==> config.mk <==
export PLATFORM = ihp-sg13g2
export DESIGN_NAME = spi_sched
export DESIGN_NICKNAME = d
export VERILOG_FILES = /design/src/rtl/spi_sched_pkg.sv /design/src/rtl/spi_rr_arb.sv /design/src/rtl/spi_sched.sv
export SDC_FILE = /design/constraint.sdc
export NUM_CORES = 1
export LEC_CHECK = 0
export BUFFER_PORTS_ARGS = -buffer_cell sg13g2_buf_2
export CORE_UTILIZATION = 45
export CTS_CLUSTER_DIAMETER = 60
export DETAILED_ROUTE_END_ITERATION = 16
export PLACE_DENSITY = 0.73
export RECOVER_POWER = 100
export SKIP_CTS_REPAIR_TIMING = 1
export SKIP_LAST_GASP = 1
export SLEW_MARGIN = 20
export SYNTH_ARGS = -nofsm -noshare
export SYNTH_HDL_FRONTEND = slang
export SYNTH_SLANG_ARGS = --single-unit
==> constraint.sdc <==
create_clock -name clk_i -period 1.75 [get_ports clk_i]
set_input_delay 0.4375 -clock clk_i [delete_from_list [all_inputs] [get_ports clk_i]]
set_output_delay 0.4375 -clock clk_i [all_outputs]
set_load 0.1 [all_outputs]
==> src/rtl/spi_sched_pkg.sv <==
// Shared types and constants for the SPI transaction scheduler (spi_sched).
package spi_sched_pkg;

    localparam int DLY_W = 4;

    typedef enum logic [2:0] {
        ST_IDLE  = 3'd0,
        ST_SETUP = 3'd1,
        ST_START = 3'd2,
        ST_XFER  = 3'd3,
        ST_HOLD  = 3'd4,
        ST_GAP   = 3'd5
    } state_t;

    typedef enum logic [1:0] {
        DTB_8  = 2'b00,
        DTB_16 = 2'b01,
        DTB_24 = 2'b10,
        DTB_32 = 2'b11
    } dtb_t;

endpackage

==> src/rtl/spi_rr_arb.sv <==
// Combinational round-robin picker: first requester at or after ptr_i, wrapping.
module spi_rr_arb #(
    parameter int N  = 4,
    parameter int IW = 2
) (
    input  logic [N-1:0]  req_i,
    input  logic [IW-1:0] ptr_i,
    output logic [N-1:0]  gnt_o,
    output logic [IW-1:0] idx_o
);

    logic          found;
    logic [IW-1:0] cand;

    always_comb begin
        gnt_o = '0;
        idx_o = '0;
        found = 1'b0;
        cand  = '0;
        for (int i = 0; i < N; i++) begin
            cand = IW'((int'(ptr_i) + i) % N);
            if (!found && req_i[cand]) begin
                found       = 1'b1;
                gnt_o[cand] = 1'b1;
                idx_o       = cand;
            end
        end
    end

endmodule

==> src/rtl/spi_sched.sv <==
// Arbitrates NUM_REQ requesters onto one SPI core and sequences CS setup/hold/gap.
// Optional transfer watchdog enabled by defining SPI_SCHED_TIMEOUT_EN.
module spi_sched
    import spi_sched_pkg::*;
#(
    parameter int NUM_REQ = 4,
    parameter int TMO_W   = 16
) (
    input  logic                   clk_i,
    input  logic                   rst_i,
    input  logic [NUM_REQ-1:0]     req_i,
    input  logic [2*NUM_REQ-1:0]   dtb_i,
    input  logic [DLY_W-1:0]       setup_i,
    input  logic [DLY_W-1:0]       hold_i,
    input  logic [DLY_W-1:0]       gap_i,
    input  logic [TMO_W-1:0]       tmo_i,
    output logic [NUM_REQ-1:0]     gnt_o,
    output logic [NUM_REQ-1:0]     done_o,
    output logic                   err_o,
    output logic [NUM_REQ-1:0]     nss_o,
    output logic                   core_st_o,
    output logic [1:0]             core_dtb_o,
    input  logic                   core_busy_i,
    output logic                   busy_o,
    output logic [2:0]             dbg_state_o
);

    localparam int IW = $clog2(NUM_REQ);

    state_t             state_q, state_d;
    logic [DLY_W-1:0]   cnt_q, cnt_d;
    logic [DLY_W-1:0]   hold_q, hold_d;
    logic [DLY_W-1:0]   gap_q, gap_d;
    logic [IW-1:0]      ptr_q, ptr_d;
    logic [IW-1:0]      gidx_q, gidx_d;
    logic [NUM_REQ-1:0] gnt_q, gnt_d;
    logic [NUM_REQ-1:0] nss_q, nss_d;
    logic [NUM_REQ-1:0] done_q, done_d;
    logic [1:0]         dtb_q, dtb_d;
    logic               seen_q, seen_d;
    logic [NUM_REQ-1:0] arb_gnt;
    logic [IW-1:0]      arb_idx;
    logic               tmo_hit;

    spi_rr_arb #(.N(NUM_REQ), .IW(IW)) u_arb (
        .req_i (req_i),
        .ptr_i (ptr_q),
        .gnt_o (arb_gnt),
        .idx_o (arb_idx)
    );

`ifdef SPI_SCHED_TIMEOUT_EN
    logic [TMO_W-1:0] tmo_q, tmo_d;
    logic [TMO_W-1:0] wdt_q, wdt_d;
    logic [TMO_W-1:0] wdt_inc;

    // Fires during the XFER cycle whose ordinal equals the latched limit.
    assign wdt_inc = wdt_q + TMO_W'(1);
    assign tmo_hit = (state_q == ST_XFER) && (wdt_inc == tmo_q);
`else
    logic unused_tmo;
    assign unused_tmo = ^tmo_i;
    assign tmo_hit    = 1'b0;
`endif

    always_comb begin
        state_d = state_q;
        cnt_d   = cnt_q;
        hold_d  = hold_q;
        gap_d   = gap_q;
        ptr_d   = ptr_q;
        gidx_d  = gidx_q;
        gnt_d   = gnt_q;
        nss_d   = nss_q;
        done_d  = '0;
        dtb_d   = dtb_q;
        seen_d  = seen_q;
`ifdef SPI_SCHED_TIMEOUT_EN
        tmo_d   = tmo_q;
        wdt_d   = wdt_q;
`endif
        case (state_q)
            ST_IDLE: begin
                if (|req_i) begin
                    state_d = ST_SETUP;
                    gnt_d   = arb_gnt;
                    nss_d   = ~arb_gnt;
                    gidx_d  = arb_idx;
                    dtb_d   = dtb_i[{arb_idx, 1'b0} +: 2];
                    cnt_d   = setup_i;
                    hold_d  = hold_i;
                    gap_d   = gap_i;
`ifdef SPI_SCHED_TIMEOUT_EN
                    tmo_d   = tmo_i;
`endif
                end
            end
            ST_SETUP: begin
                if (cnt_q == '0) state_d = ST_START;
                else             cnt_d   = cnt_q - DLY_W'(1);
            end
            ST_START: begin
                state_d = ST_XFER;
                seen_d  = 1'b0;
`ifdef SPI_SCHED_TIMEOUT_EN
                wdt_d   = '0;
`endif
            end
            ST_XFER: begin
                // Completion is the first busy-low cycle after busy was seen high.
                seen_d = seen_q | core_busy_i;
`ifdef SPI_SCHED_TIMEOUT_EN
                wdt_d  = wdt_inc;
`endif
                if (tmo_hit || (seen_q && !core_busy_i)) begin
                    state_d = ST_HOLD;
                    cnt_d   = hold_q;
                end
            end
            ST_HOLD: begin
                if (cnt_q == '0) begin
                    state_d = ST_GAP;
                    nss_d   = '1;
                    done_d  = gnt_q;
                    gnt_d   = '0;
                    ptr_d   = (gidx_q == IW'(NUM_REQ - 1)) ? '0 : gidx_q + IW'(1);
                    cnt_d   = gap_q;
                end else begin
                    cnt_d = cnt_q - DLY_W'(1);
                end
            end
            ST_GAP: begin
                if (cnt_q == '0) state_d = ST_IDLE;
                else             cnt_d   = cnt_q - DLY_W'(1);
            end
            default: state_d = ST_IDLE;
        endcase
    end

    always_ff @(posedge clk_i) begin
        if (rst_i) begin
            state_q <= ST_IDLE;
            cnt_q   <= '0;
            hold_q  <= '0;
            gap_q   <= '0;
            ptr_q   <= '0;
            gidx_q  <= '0;
            gnt_q   <= '0;
            nss_q   <= '1;
            done_q  <= '0;
            dtb_q   <= DTB_8;
            seen_q  <= 1'b0;
`ifdef SPI_SCHED_TIMEOUT_EN
            tmo_q   <= '0;
            wdt_q   <= '0;
`endif
        end else begin
            state_q <= state_d;
            cnt_q   <= cnt_d;
            hold_q  <= hold_d;
            gap_q   <= gap_d;
            ptr_q   <= ptr_d;
            gidx_q  <= gidx_d;
            gnt_q   <= gnt_d;
            nss_q   <= nss_d;
            done_q  <= done_d;
            dtb_q   <= dtb_d;
            seen_q  <= seen_d;
`ifdef SPI_SCHED_TIMEOUT_EN
            tmo_q   <= tmo_d;
            wdt_q   <= wdt_d;
`endif
        end
    end

    assign gnt_o       = gnt_q;
    assign done_o      = done_q;
    assign err_o       = tmo_hit;
    assign nss_o       = nss_q;
    assign core_st_o   = (state_q == ST_START);
    assign core_dtb_o  = dtb_q;
    assign busy_o      = (state_q != ST_IDLE);
    assign dbg_state_o = state_q;

endmodule

==> results of run 1 <==
[logic make-up after synthesis]
family	share of synthesized area [%]
AOI/OAI and AO/OA	18.0
other	0.378
muxes	0.946
xor gates and xnor gates	1.13
buffers and inverters	7.80
DFF	43.4
and+or+nand+nor	28.4
[power by group through the flow]
| stage | Clock [W] | Combinational, W | Sequential, W |
|---|---|---|---|
| 5_1_grt | 0.000432 | 0.00113 | 0.00134 |
| 2_1_floorplan | 0 | 0.000673 | 0.00153 |
| 3_3_place_gp | 0 | 0.00105 | 0.00134 |
| 3_5_place_dp | 0 | 0.00105 | 0.00134 |
| 4_1_cts | 0.000401 | 0.00106 | 0.00133 |
| 6_report | 0.000391 | 0.00103 | 0.00132 |
[cell usage in the layout, fill, tap and decap left out, types with 9 or more instances in the layout]
cell,count
and2_1,12
nor2b_1,9
buf_2,26
nor2_1,20
a21oi_1,37
dfrbpq_1,34
o21ai_1,18
tiehi,34
buf_4,9
nand3_1,14
buf_1,40
nand2_1,31
inv_1,20
[metal layers]
metal   vias to the layer above  track usage [%]
Metal1                     1092                -
Metal2                      856             17.0
Metal3                       46             9.71
Metal4                        0                0
Metal5                        -                0
[registers in the layout, summed over array words and instances (netlist names)]
name / cells
gidx_q: 2
gnt_o: 4
cnt_q: 4
nss_o: 4
dbg_state_o: 3
done_o: 4
ptr_q: 2
core_dtb_o: 2
hold_q: 4
gap_q: 4
seen_q: 1
[worst max-delay path, stage by stage, from the launching register on]
cell,delay (ns)
dfrbpq_1,0.20
buf_1,0.14
inv_1,0.13
and2_1,0.13
buf_2,0.22
[through the flow]
step           area, um2  total power [W]  worst slack, ns  std cells  hold slack [ns]
2_1_floorplan       4080          0.00220           0.0933        298            0.273
3_3_place_gp        4410          0.00238            0.206        346            0.276
3_5_place_dp        4410          0.00239            0.201        346            0.280
4_1_cts             4580          0.00279            0.269        361            0.291
5_1_grt             4530          0.00290            0.129        361            0.305
6_report            4530          0.00275            0.277        361            0.283
[area by class of cell]
| type | instances | area (um2) |
|---|---|---|
| Fill cell | 514 | 3790 |
| Multi-Input combinational cell | 197 | 1840 |
| Sequential cell | 34 | 1670 |
| Timing Repair Buffer | 66 | 526 |
| Tie cell | 35 | 254 |
| Clock buffer | 9 | 131 |
| Inverter | 14 | 76.2 |
| Clock inverter | 6 | 32.7 |
[path summary, 6_finish.rpt]
check / start / to / depth (start not counted)
setup / recovery: dbg_state_o[0] / core_st_o / 4
hold / removal: gnt_o[2] / done_o[2] / 1
setup reg to reg: cnt_q[0] / cnt_q[2] / 6
hold reg to reg: gnt_o[2] / done_o[2] / 1
==> run_results.csv, run 1 <==
group,metric,value,unit
finish,final_layout_size_suffix_gt1_share,10.2,%
die,core,0.00832,mm2
power_and_ir_drop,seqPwrFrac,48.1,%
power_and_ir_drop,p_comb_share,37.7,%
clock_tree,clk_path_buf_depth,2,
finish,area_growth,18.0,%
clock_tree,clock-sinks,34,
clock_tree,root_buffer,"buf_4",
setup_path,critPathRequiredTime,1.31,ns
routing,wl_metal4,181,um
timing,hold_viol_final,0,
timing,final.setup.tns,0,ns
logic_synthesis,yosysWarnings,1,
logic_synthesis,synth_area,0.00384,mm2
routing,metal2_length,3990,um
flow_run,cap_violations,0,
logic_synthesis,synth_top_area_share,43.4,%
power_and_ir_drop,leakage,248,nW
die,num_tap_cells,0,
setup_path,worstSetupPathType,"flop to output port",
routing,vias,1994,
clock_tree,clk_pin_slew_worst_paths,0.04,ns
power_and_ir_drop,ir_drop,8.07,mV
timing,period_minus_slack,1.47,ns
timing,fmax,679,MHz
timing,tightest_slew,0.431,ns
logic_synthesis,synth_common_cells,"a21oi_1, dfrbpq_1, nand2_1",
setup_path,worstSetupStartpointType,"flop",
place,io_buffers,45,
logic_synthesis,ys.flop_type,"dfrbpq_1",
grt,grt_pass1_vias,1968,
routing,drc,0,
die,die-height,127,um
finish,fin_util,54.5,%
routing,wl_per_cell,19.9,um
power_and_ir_drop,p_int,0.00176,W
clock_tree,cts_buffers,9,
power_and_ir_drop,power.net_switching,0.000986,W
grt,grt_max_degree,9,
routing,drt_first_iter_violations,106,
timing,finalClockSkew,0.00608,ns
logic_synthesis,ys_seq_elements,34,
place,place_congestion,0.470,
place,hpwl,5750,um
setup_path,worstPathArrival,1.04,ns
power_and_ir_drop,netSwitchingFraction,35.9,%
timing,finalSetupViolCount,0,
routing,detail-route-antenna-nets,0,
die,start_util,46.1,%
setup_path,cp-end-kind,"output port",
setup_path,cp_max_fo,7,
grt,overflow,0,
timing,drv_fanout,0,
power_and_ir_drop,power_density,606,mW/mm2
finish,n_antenna_cell,0,
timing,timing.final.crit_share,84.2,%
routing,vias_per_cell,5.52,
routing,firstDrtPassIters,4,
grt,antenna_found_initial,0,
logic_synthesis,synth_top_area_cell,"dfrbpq_1",
die,die_area,0.0162,mm2
logic_synthesis,avgSynthCellArea,14.5,um2
logic_synthesis,synth_cell_types,34,
logic_synthesis,synth_area_leaders,"dfrbpq_1, a21oi_1, nand2_1",
grt,grt_pass1_wl,11600,um
timing,max_slew_margin,82.8,%
logic_synthesis,syn_inst,265,
min_path,hold_path_class,"flop to flop",
timing,rsz0062_at_grt,"no",
die,io_pins,63,
grt,grt_usage,6.46,%
clock_tree,cts_tree,"done",
logic_synthesis,yosysMostFrequentCell,"a21oi_1",
routing,metal3WireLength,3010,um
clock_tree,cts_htree_levels,3,
outcome,outcome,"complete, no violations",
clock_tree,clock_latency,0.22,ns
timing,maxSlewViolCount,0,
die,rows,24,
routing,wirelength,7180,um
logic_synthesis,seq_area_frac_synth,43.4,%
die,die_w,127,um
setup_path,reg2reg_slack,0.40,ns
power_and_ir_drop,p_clk_share,14.2,%
routing,maxUsedRoutingLayer,"Metal4",
finish,nets,400,
(Power assumes the default switching activity.)
==> run 2: changes to the inputs <==
Settings changed: ABC_AREA from default to 1, PLACE_DENSITY 0.73 to 0.76.
Clock period 1.75 ns to 1.2 ns, I/O delays scaled along.
==> run 2 against run 1 <==
Net effect:
- the run now ends with setup timing unresolved
- global-route usage is 0.55 points higher
- highest routed layer unchanged
- power is 110% higher
- first-iteration DRC count is 12% lower
- combinational power grew to 2.9 times the previous value
- critical endpoint is now core_dtb_o[1]
==> run_results.csv, run 2 <==
group,metric,value,unit
logic_synthesis,syn_inst,281,
die,die_w,127,um
logic_synthesis,yosysMostFrequentCell,"nand2_1",
clock_tree,cts_htree_levels,3,
outcome,outcome,"finished with violations",
setup_path,worstPathArrival,1.51,ns
logic_synthesis,seq_area_frac_synth,43.9,%
logic_synthesis,synth_compound_area_share,17.3,%
clock_tree,clk_pin_slew_worst_paths,0.04,ns
die,die-height,127,um
clock_tree,cts_tree,"done",
setup_path,cp_max_fo,6,
routing,firstDrtPassIters,4,
timing,period_minus_slack,1.41,ns
logic_synthesis,synth_area,0.00379,mm2
die,rows,23,
finish,fin_util,65.7,%
finish,final_layout_size_suffix_gt1_share,30.1,%
finish,area_growth,37.3,%
timing,hold_ws,0.247,ns
timing,finalSetupViolCount,11,
timing,timing.final.crit_share,118,%
logic_synthesis,synth-simple-area-share,26.4,%
setup_path,critPathMaxStageDelay,0.23,ns
setup_path,cpLargestDelayFamily,"simple AND/OR/NAND/NOR gates",
grt,grt_max_degree,9,
timing,layout_setup_ws,-0.211,ns
logic_synthesis,yosysWarnings,1,
logic_synthesis,synth_xor_area_share,1.53,%
place,place_congestion,0.519,
grt,gr-usage-metal4,0.325,%
grt,overflow,0,
timing,maxSlewViolCount,0,
timing,drv_fanout,0,
power_and_ir_drop,p_total,0.00578,W
grt,use_metal2,17.1,%
power_and_ir_drop,leakage,196,nW
timing,hold_viol_final,0,
die,core,0.00793,mm2
routing,wirelength,8010,um
logic_synthesis,ys_seq_elements,34,
grt,grt_usage,7.01,%
setup_path,critPathRequiredTime,1.30,ns
routing,detail-route-antenna-nets,0,
setup_path,worstSetupPathType,"flop to flop",
logic_synthesis,synth_top_area_cell,"dfrbpq_1",
grt,grt_pass1_vias,2235,
power_and_ir_drop,power_density,1110,mW/mm2
die,start_util,47.8,%
min_path,whs_path_depth,3,
clock_tree,clock_latency,0.22,ns
setup_path,worstSetupStartpointType,"flop",
grt,grt_pass1_wl,12600,um
die,io_pins,63,
place,hpwl,6190,um
clock_tree,root_buffer,"buf_4",
setup_path,cp-end-kind,"flop",
flow_run,cap_violations,0,
finish,nets,471,
routing,vias,2151,
timing,rsz0062_at_grt,"yes",
setup_path,crit_chain,"buf_1, nand2_1, nand2_1, o21ai_1, nor3_2, nor2_2, buf_1, nand3b_1, nand3_1, nor2b_2, nor2b_2",
logic_synthesis,synth_common_cells,"nand2_1, inv_1, dfrbpq_1",
routing,vias_per_cell,4.98,
routing,drt_first_iter_violations,93,
min_path,hold_path_class,"input port to flop",
setup_path,worst-path-buf-inv,2,
finish,n_antenna_cell,0,
timing,tightest_slew,0.420,ns
logic_synthesis,avgSynthCellArea,13.5,um2
logic_synthesis,synth_top_area_share,43.9,%
routing,drc,0,
clock_tree,clk_path_buf_depth,2,
logic_synthesis,ys.flop_type,"dfrbpq_1",
die,die_area,0.0161,mm2
timing,finalClockSkew,0.00413,ns
die,num_tap_cells,0,
setup_path,cp_slowest_cell,"dfrbpq_2",
grt,antenna_found_initial,0,
logic_synthesis,synth_area_leaders,"dfrbpq_1, nand2_1, o21ai_1",
setup_path,reg2reg_depth,11,
grt,grt_use_metal3,11.3,%
grt,busiest_layer,"Metal2",
clock_tree,clock-sinks,34,
place,io_buffers,45,
logic_synthesis,muxShareOfSynthArea,0,%
outcome,failed_checks,"setup timing",
routing,wl_per_cell,18.5,um
power_and_ir_drop,ir_drop,17.2,mV
finish,final_common_cell,"buf_1",
finish,most-common-layout-cells,"buf_1, buf_2, nand2_1, inv_1, tiehi",
timing,max_slew_margin,83.3,%
logic_synthesis,synth_comb_area_leader,"simple AND/OR/NAND/NOR gates",
logic_synthesis,synth_cell_types,31,
setup_path,crit_cells,11,
timing,fmax,709,MHz
clock_tree,cts_buffers,9,
setup_path,reg2reg_slack,-0.21,ns
==> run 2: cell types whose count changed in the layout (fill, tap and decap cells not counted), moves of 10 or more <==
cell     delta
o21ai_1    +12
nand2_2    +19
a21oi_2    +10
a21oi_1    -15
nor2_2     +15
inv_1      +17
inv_2      +10
buf_1      +23
buf_2      +17
==> run 2: cells by family after synthesis <==
kind of cell,count (synthesis)
compound gates,68
xor+xnor,4
buf+inv,55
flops,34
other cells,2
simple gates,118
==> run 2: cell type report <==
cell class                      instances  area [um2]
Multi-Input combinational cell        190        1850
Inverter                               45         285
Sequential cell                        34        1670
Fill cell                             433        2720
Tie cell                               35         254
Clock buffer                            9         131
Clock inverter                          6        32.7
Timing Repair Buffer                  113         976
==> run 2: where the power goes <==
part	total (W)	switching (W)	internal (W)
Clock	0.000558	0.000268	0.000289
Combinational	0.00296	0.00195	0.00101
Sequential	0.00226	0.000171	0.00208
==> run 2: through the flow <==
stage               std cells  cell area, um2  setup WS [ns]  setup TNS (ns)
floorplan                 314            4160        -0.0458          -0.261
detailed placement        399            4760         -0.220           -2.20
finish                    432            5210         -0.211           -1.64
global placement          399            4760         -0.191           -1.83
CTS                       414            4930         -0.164           -1.39
global route              432            5210         -0.313           -2.91
==> run 2: worst register-to-register path: stages, from the launching register on <==
cell	delay, ns
dfrbpq_2	0.23
buf_1	0.09
nand2_1	0.04
nand2_1	0.08
o21ai_1	0.19
nor3_2	0.09
nor2_2	0.13
buf_1	0.12
nand3b_1	0.11
nand3_1	0.06
nor2b_2	0.11
nor2b_2	0.03
==> run 2: layer usage <==
metal,wire length [um],share of wire [%]
Metal3,3400,42
Metal4,236,2.9
Metal2,4370,55
Metal5,0,0
==> run 2: worst paths after layout <==
check	from	endpoint
worst max-delay path	ptr_q[0]	core_dtb_o[1]
worst min-delay path	hold_i[3]	hold_q[3]
worst max register to register	ptr_q[0]	core_dtb_o[1]
worst min register to register	hold_q[1]	hold_q[1]
==> run 3: changes to the inputs <==
Settings changed: ABC_AREA 1 to default.
==> run 3 against run 2 <==
Net effect:
- the flow now finishes without violations
- highest routed layer unchanged
- sequential share of layout area increased by 2.0 points
- hold slack improved by 0.0018 ns
- critical path depth fell by 7
- flip-flop and latch count is the same
- non-clock buffer count decreased by 18
- global-route usage shrank 0.26 points
- register-to-register slack improved by 0.24 ns
- largest power group is now registers
- critical path type is now flop to output port
- largest cell class unchanged
- combinational power down 41%
- clock power is 4.8% higher
- final cell count decreased by 9.5%
- worst setup slack improved by 0.21 ns
- die area is 0.83% higher
==> run_results.csv, run 3 (synthesis gave the netlist of run 1 again) <==
group,metric,value,unit
outcome,outcome,"complete, no violations",
place,io_buffers,45,
die,die_area,0.0162,mm2
finish,fin_cells,391,
grt,grt_usage,6.75,%
finish,nets,429,
setup_path,cp-end-kind,"output port",
finish,fin_util,58.8,%
timing,fmax,834,MHz
flow_run,cap_violations,0,
timing,hold_viol_final,0,
routing,vias_per_cell,5.37,
setup_path,cp_slowest_cell,"dfrbpq_2",
routing,detail-route-antenna-nets,0,
timing,timing.final.crit_share,99.9,%
power_and_ir_drop,ir_drop,35.8,mV
routing,firstDrtPassIters,4,
finish,final_layout_size_suffix_gt1_share,15.9,%
place,dp_cells,370,
clock_tree,cts_tree,"done",
die,start_util,46.1,%
routing,wirelength,7690,um
clock_tree,root_buffer,"buf_4",
timing,tightest_slew,0.429,ns
die,num_tap_cells,0,
die,die-height,127,um
finish,n_antenna_cell,0,
grt,antenna_found_initial,0,
place,hpwl,6120,um
clock_tree,clock-sinks,34,
min_path,hold_path_class,"input port to flop",
die,core,0.00832,mm2
clock_tree,clk_pin_slew_worst_paths,0.04,ns
grt,grt_pass1_vias,2164,
routing,drt_first_iter_violations,149,
place,dpl-instance-area,0.00468,mm2
clock_tree,cts_htree_levels,3,
grt,grt_pass1_wl,12300,um
routing,wl_per_cell,19.7,um
clock_tree,clk_path_buf_depth,2,
setup_path,worstPathArrival,0.90,ns
power_and_ir_drop,power_density,875,mW/mm2
setup_path,worstSetupStartpointType,"flop",
routing,vias,2101,
timing,layout_setup_ws,0.00114,ns
setup_path,critPathRequiredTime,0.90,ns
die,rows,24,
timing,drv_fanout,0,
timing,finalClockSkew,0.00695,ns
setup_path,cp_max_fo,6,
grt,grt_max_degree,9,
place,place_congestion,0.480,
power_and_ir_drop,leakage,233,nW
grt,overflow,0,
timing,final.setup.tns,0,ns
clock_tree,cts_buffers,9,
die,die_w,127,um
routing,drc,0,
finish,most-common-layout-cells,"buf_1, a21oi_1, buf_2, tiehi",
setup_path,worstSetupPathType,"flop to output port",
clock_tree,clock_latency,0.22,ns
finish,area_growth,27.5,%
timing,rsz0062_at_grt,"yes",
setup_path,critPathMaxStageDelay,0.22,ns
timing,finalSetupViolCount,0,
setup_path,crit_chain,"nor2b_2, buf_8, and2_2, buf_16",
timing,period_minus_slack,1.20,ns
die,io_pins,63,
place,dpl_worst_slack,-0.0644,ns
timing,maxSlewViolCount,0,
timing,max_slew_margin,82.9,%
setup_path,reg2reg_slack,0.03,ns
finish,design_area,0.00489,mm2
finish,final_common_cell,"buf_1",
[run 3: cell count changes in the layout (fill, tap and decap cells not counted), moves of 9 or more]
cell / delta
o21ai_1: -12
a21oi_2: -10
a21oi_1: +15
nor2_2: -15
nor2b_1: +9
nor2_1: +9
nand2_2: -19
inv_1: -19
buf_1: -10
[run 3: where the power goes]
part | switching [W] | internal (W) | total (W)
Clock | 0.000286 | 0.000299 | 0.000585
Sequential | 0.000107 | 0.00183 | 0.00194
Combinational | 0.00112 | 0.000636 | 0.00176
[run 3: metrics by stage]
step,hold slack [ns],power [W]
finish,0.249,0.00428
CTS,0.242,0.00426
global placement,0.276,0.00364
global route,0.228,0.00453
detailed placement,0.280,0.00367
floorplan,0.273,0.00324
[run 3: layout make-up]
cell class	instances	area [um2]
fillers	487	3420
multi-input cells	197	1860
flip-flops and latches	34	1670
repair buffers	95	855
tie cells	35	254
clock buffers	10	138
inverters	14	79.8
clock inverters	6	32.7
[run 3: path summary, 6_finish.rpt]
kind | start | to | cells past startpoint
setup / recovery | dbg_state_o[1] | core_st_o | 4
hold / removal | gap_i[0] | gap_q[0] | 3
setup reg to reg | cnt_q[1] | ptr_q[1] | 6
hold reg to reg | gnt_o[2] | done_o[2] | 1
[run 3: layer usage]
layer,wire [um],share of wire [%],GRT usage (%),vias up
Metal5,0,0,0,-
Metal4,268,3.5,0,0
Metal3,3210,42,10.5,58
Metal2,4210,55,17.3,891
Metal1,-,-,-,1152
[run 3: critical path: cells and delay by family (launching register included)]
family	cells	cell delay, ns
AND/OR/NAND/NOR	2	0.27
flip-flops	1	0.22
buffers and inverters	2	0.19
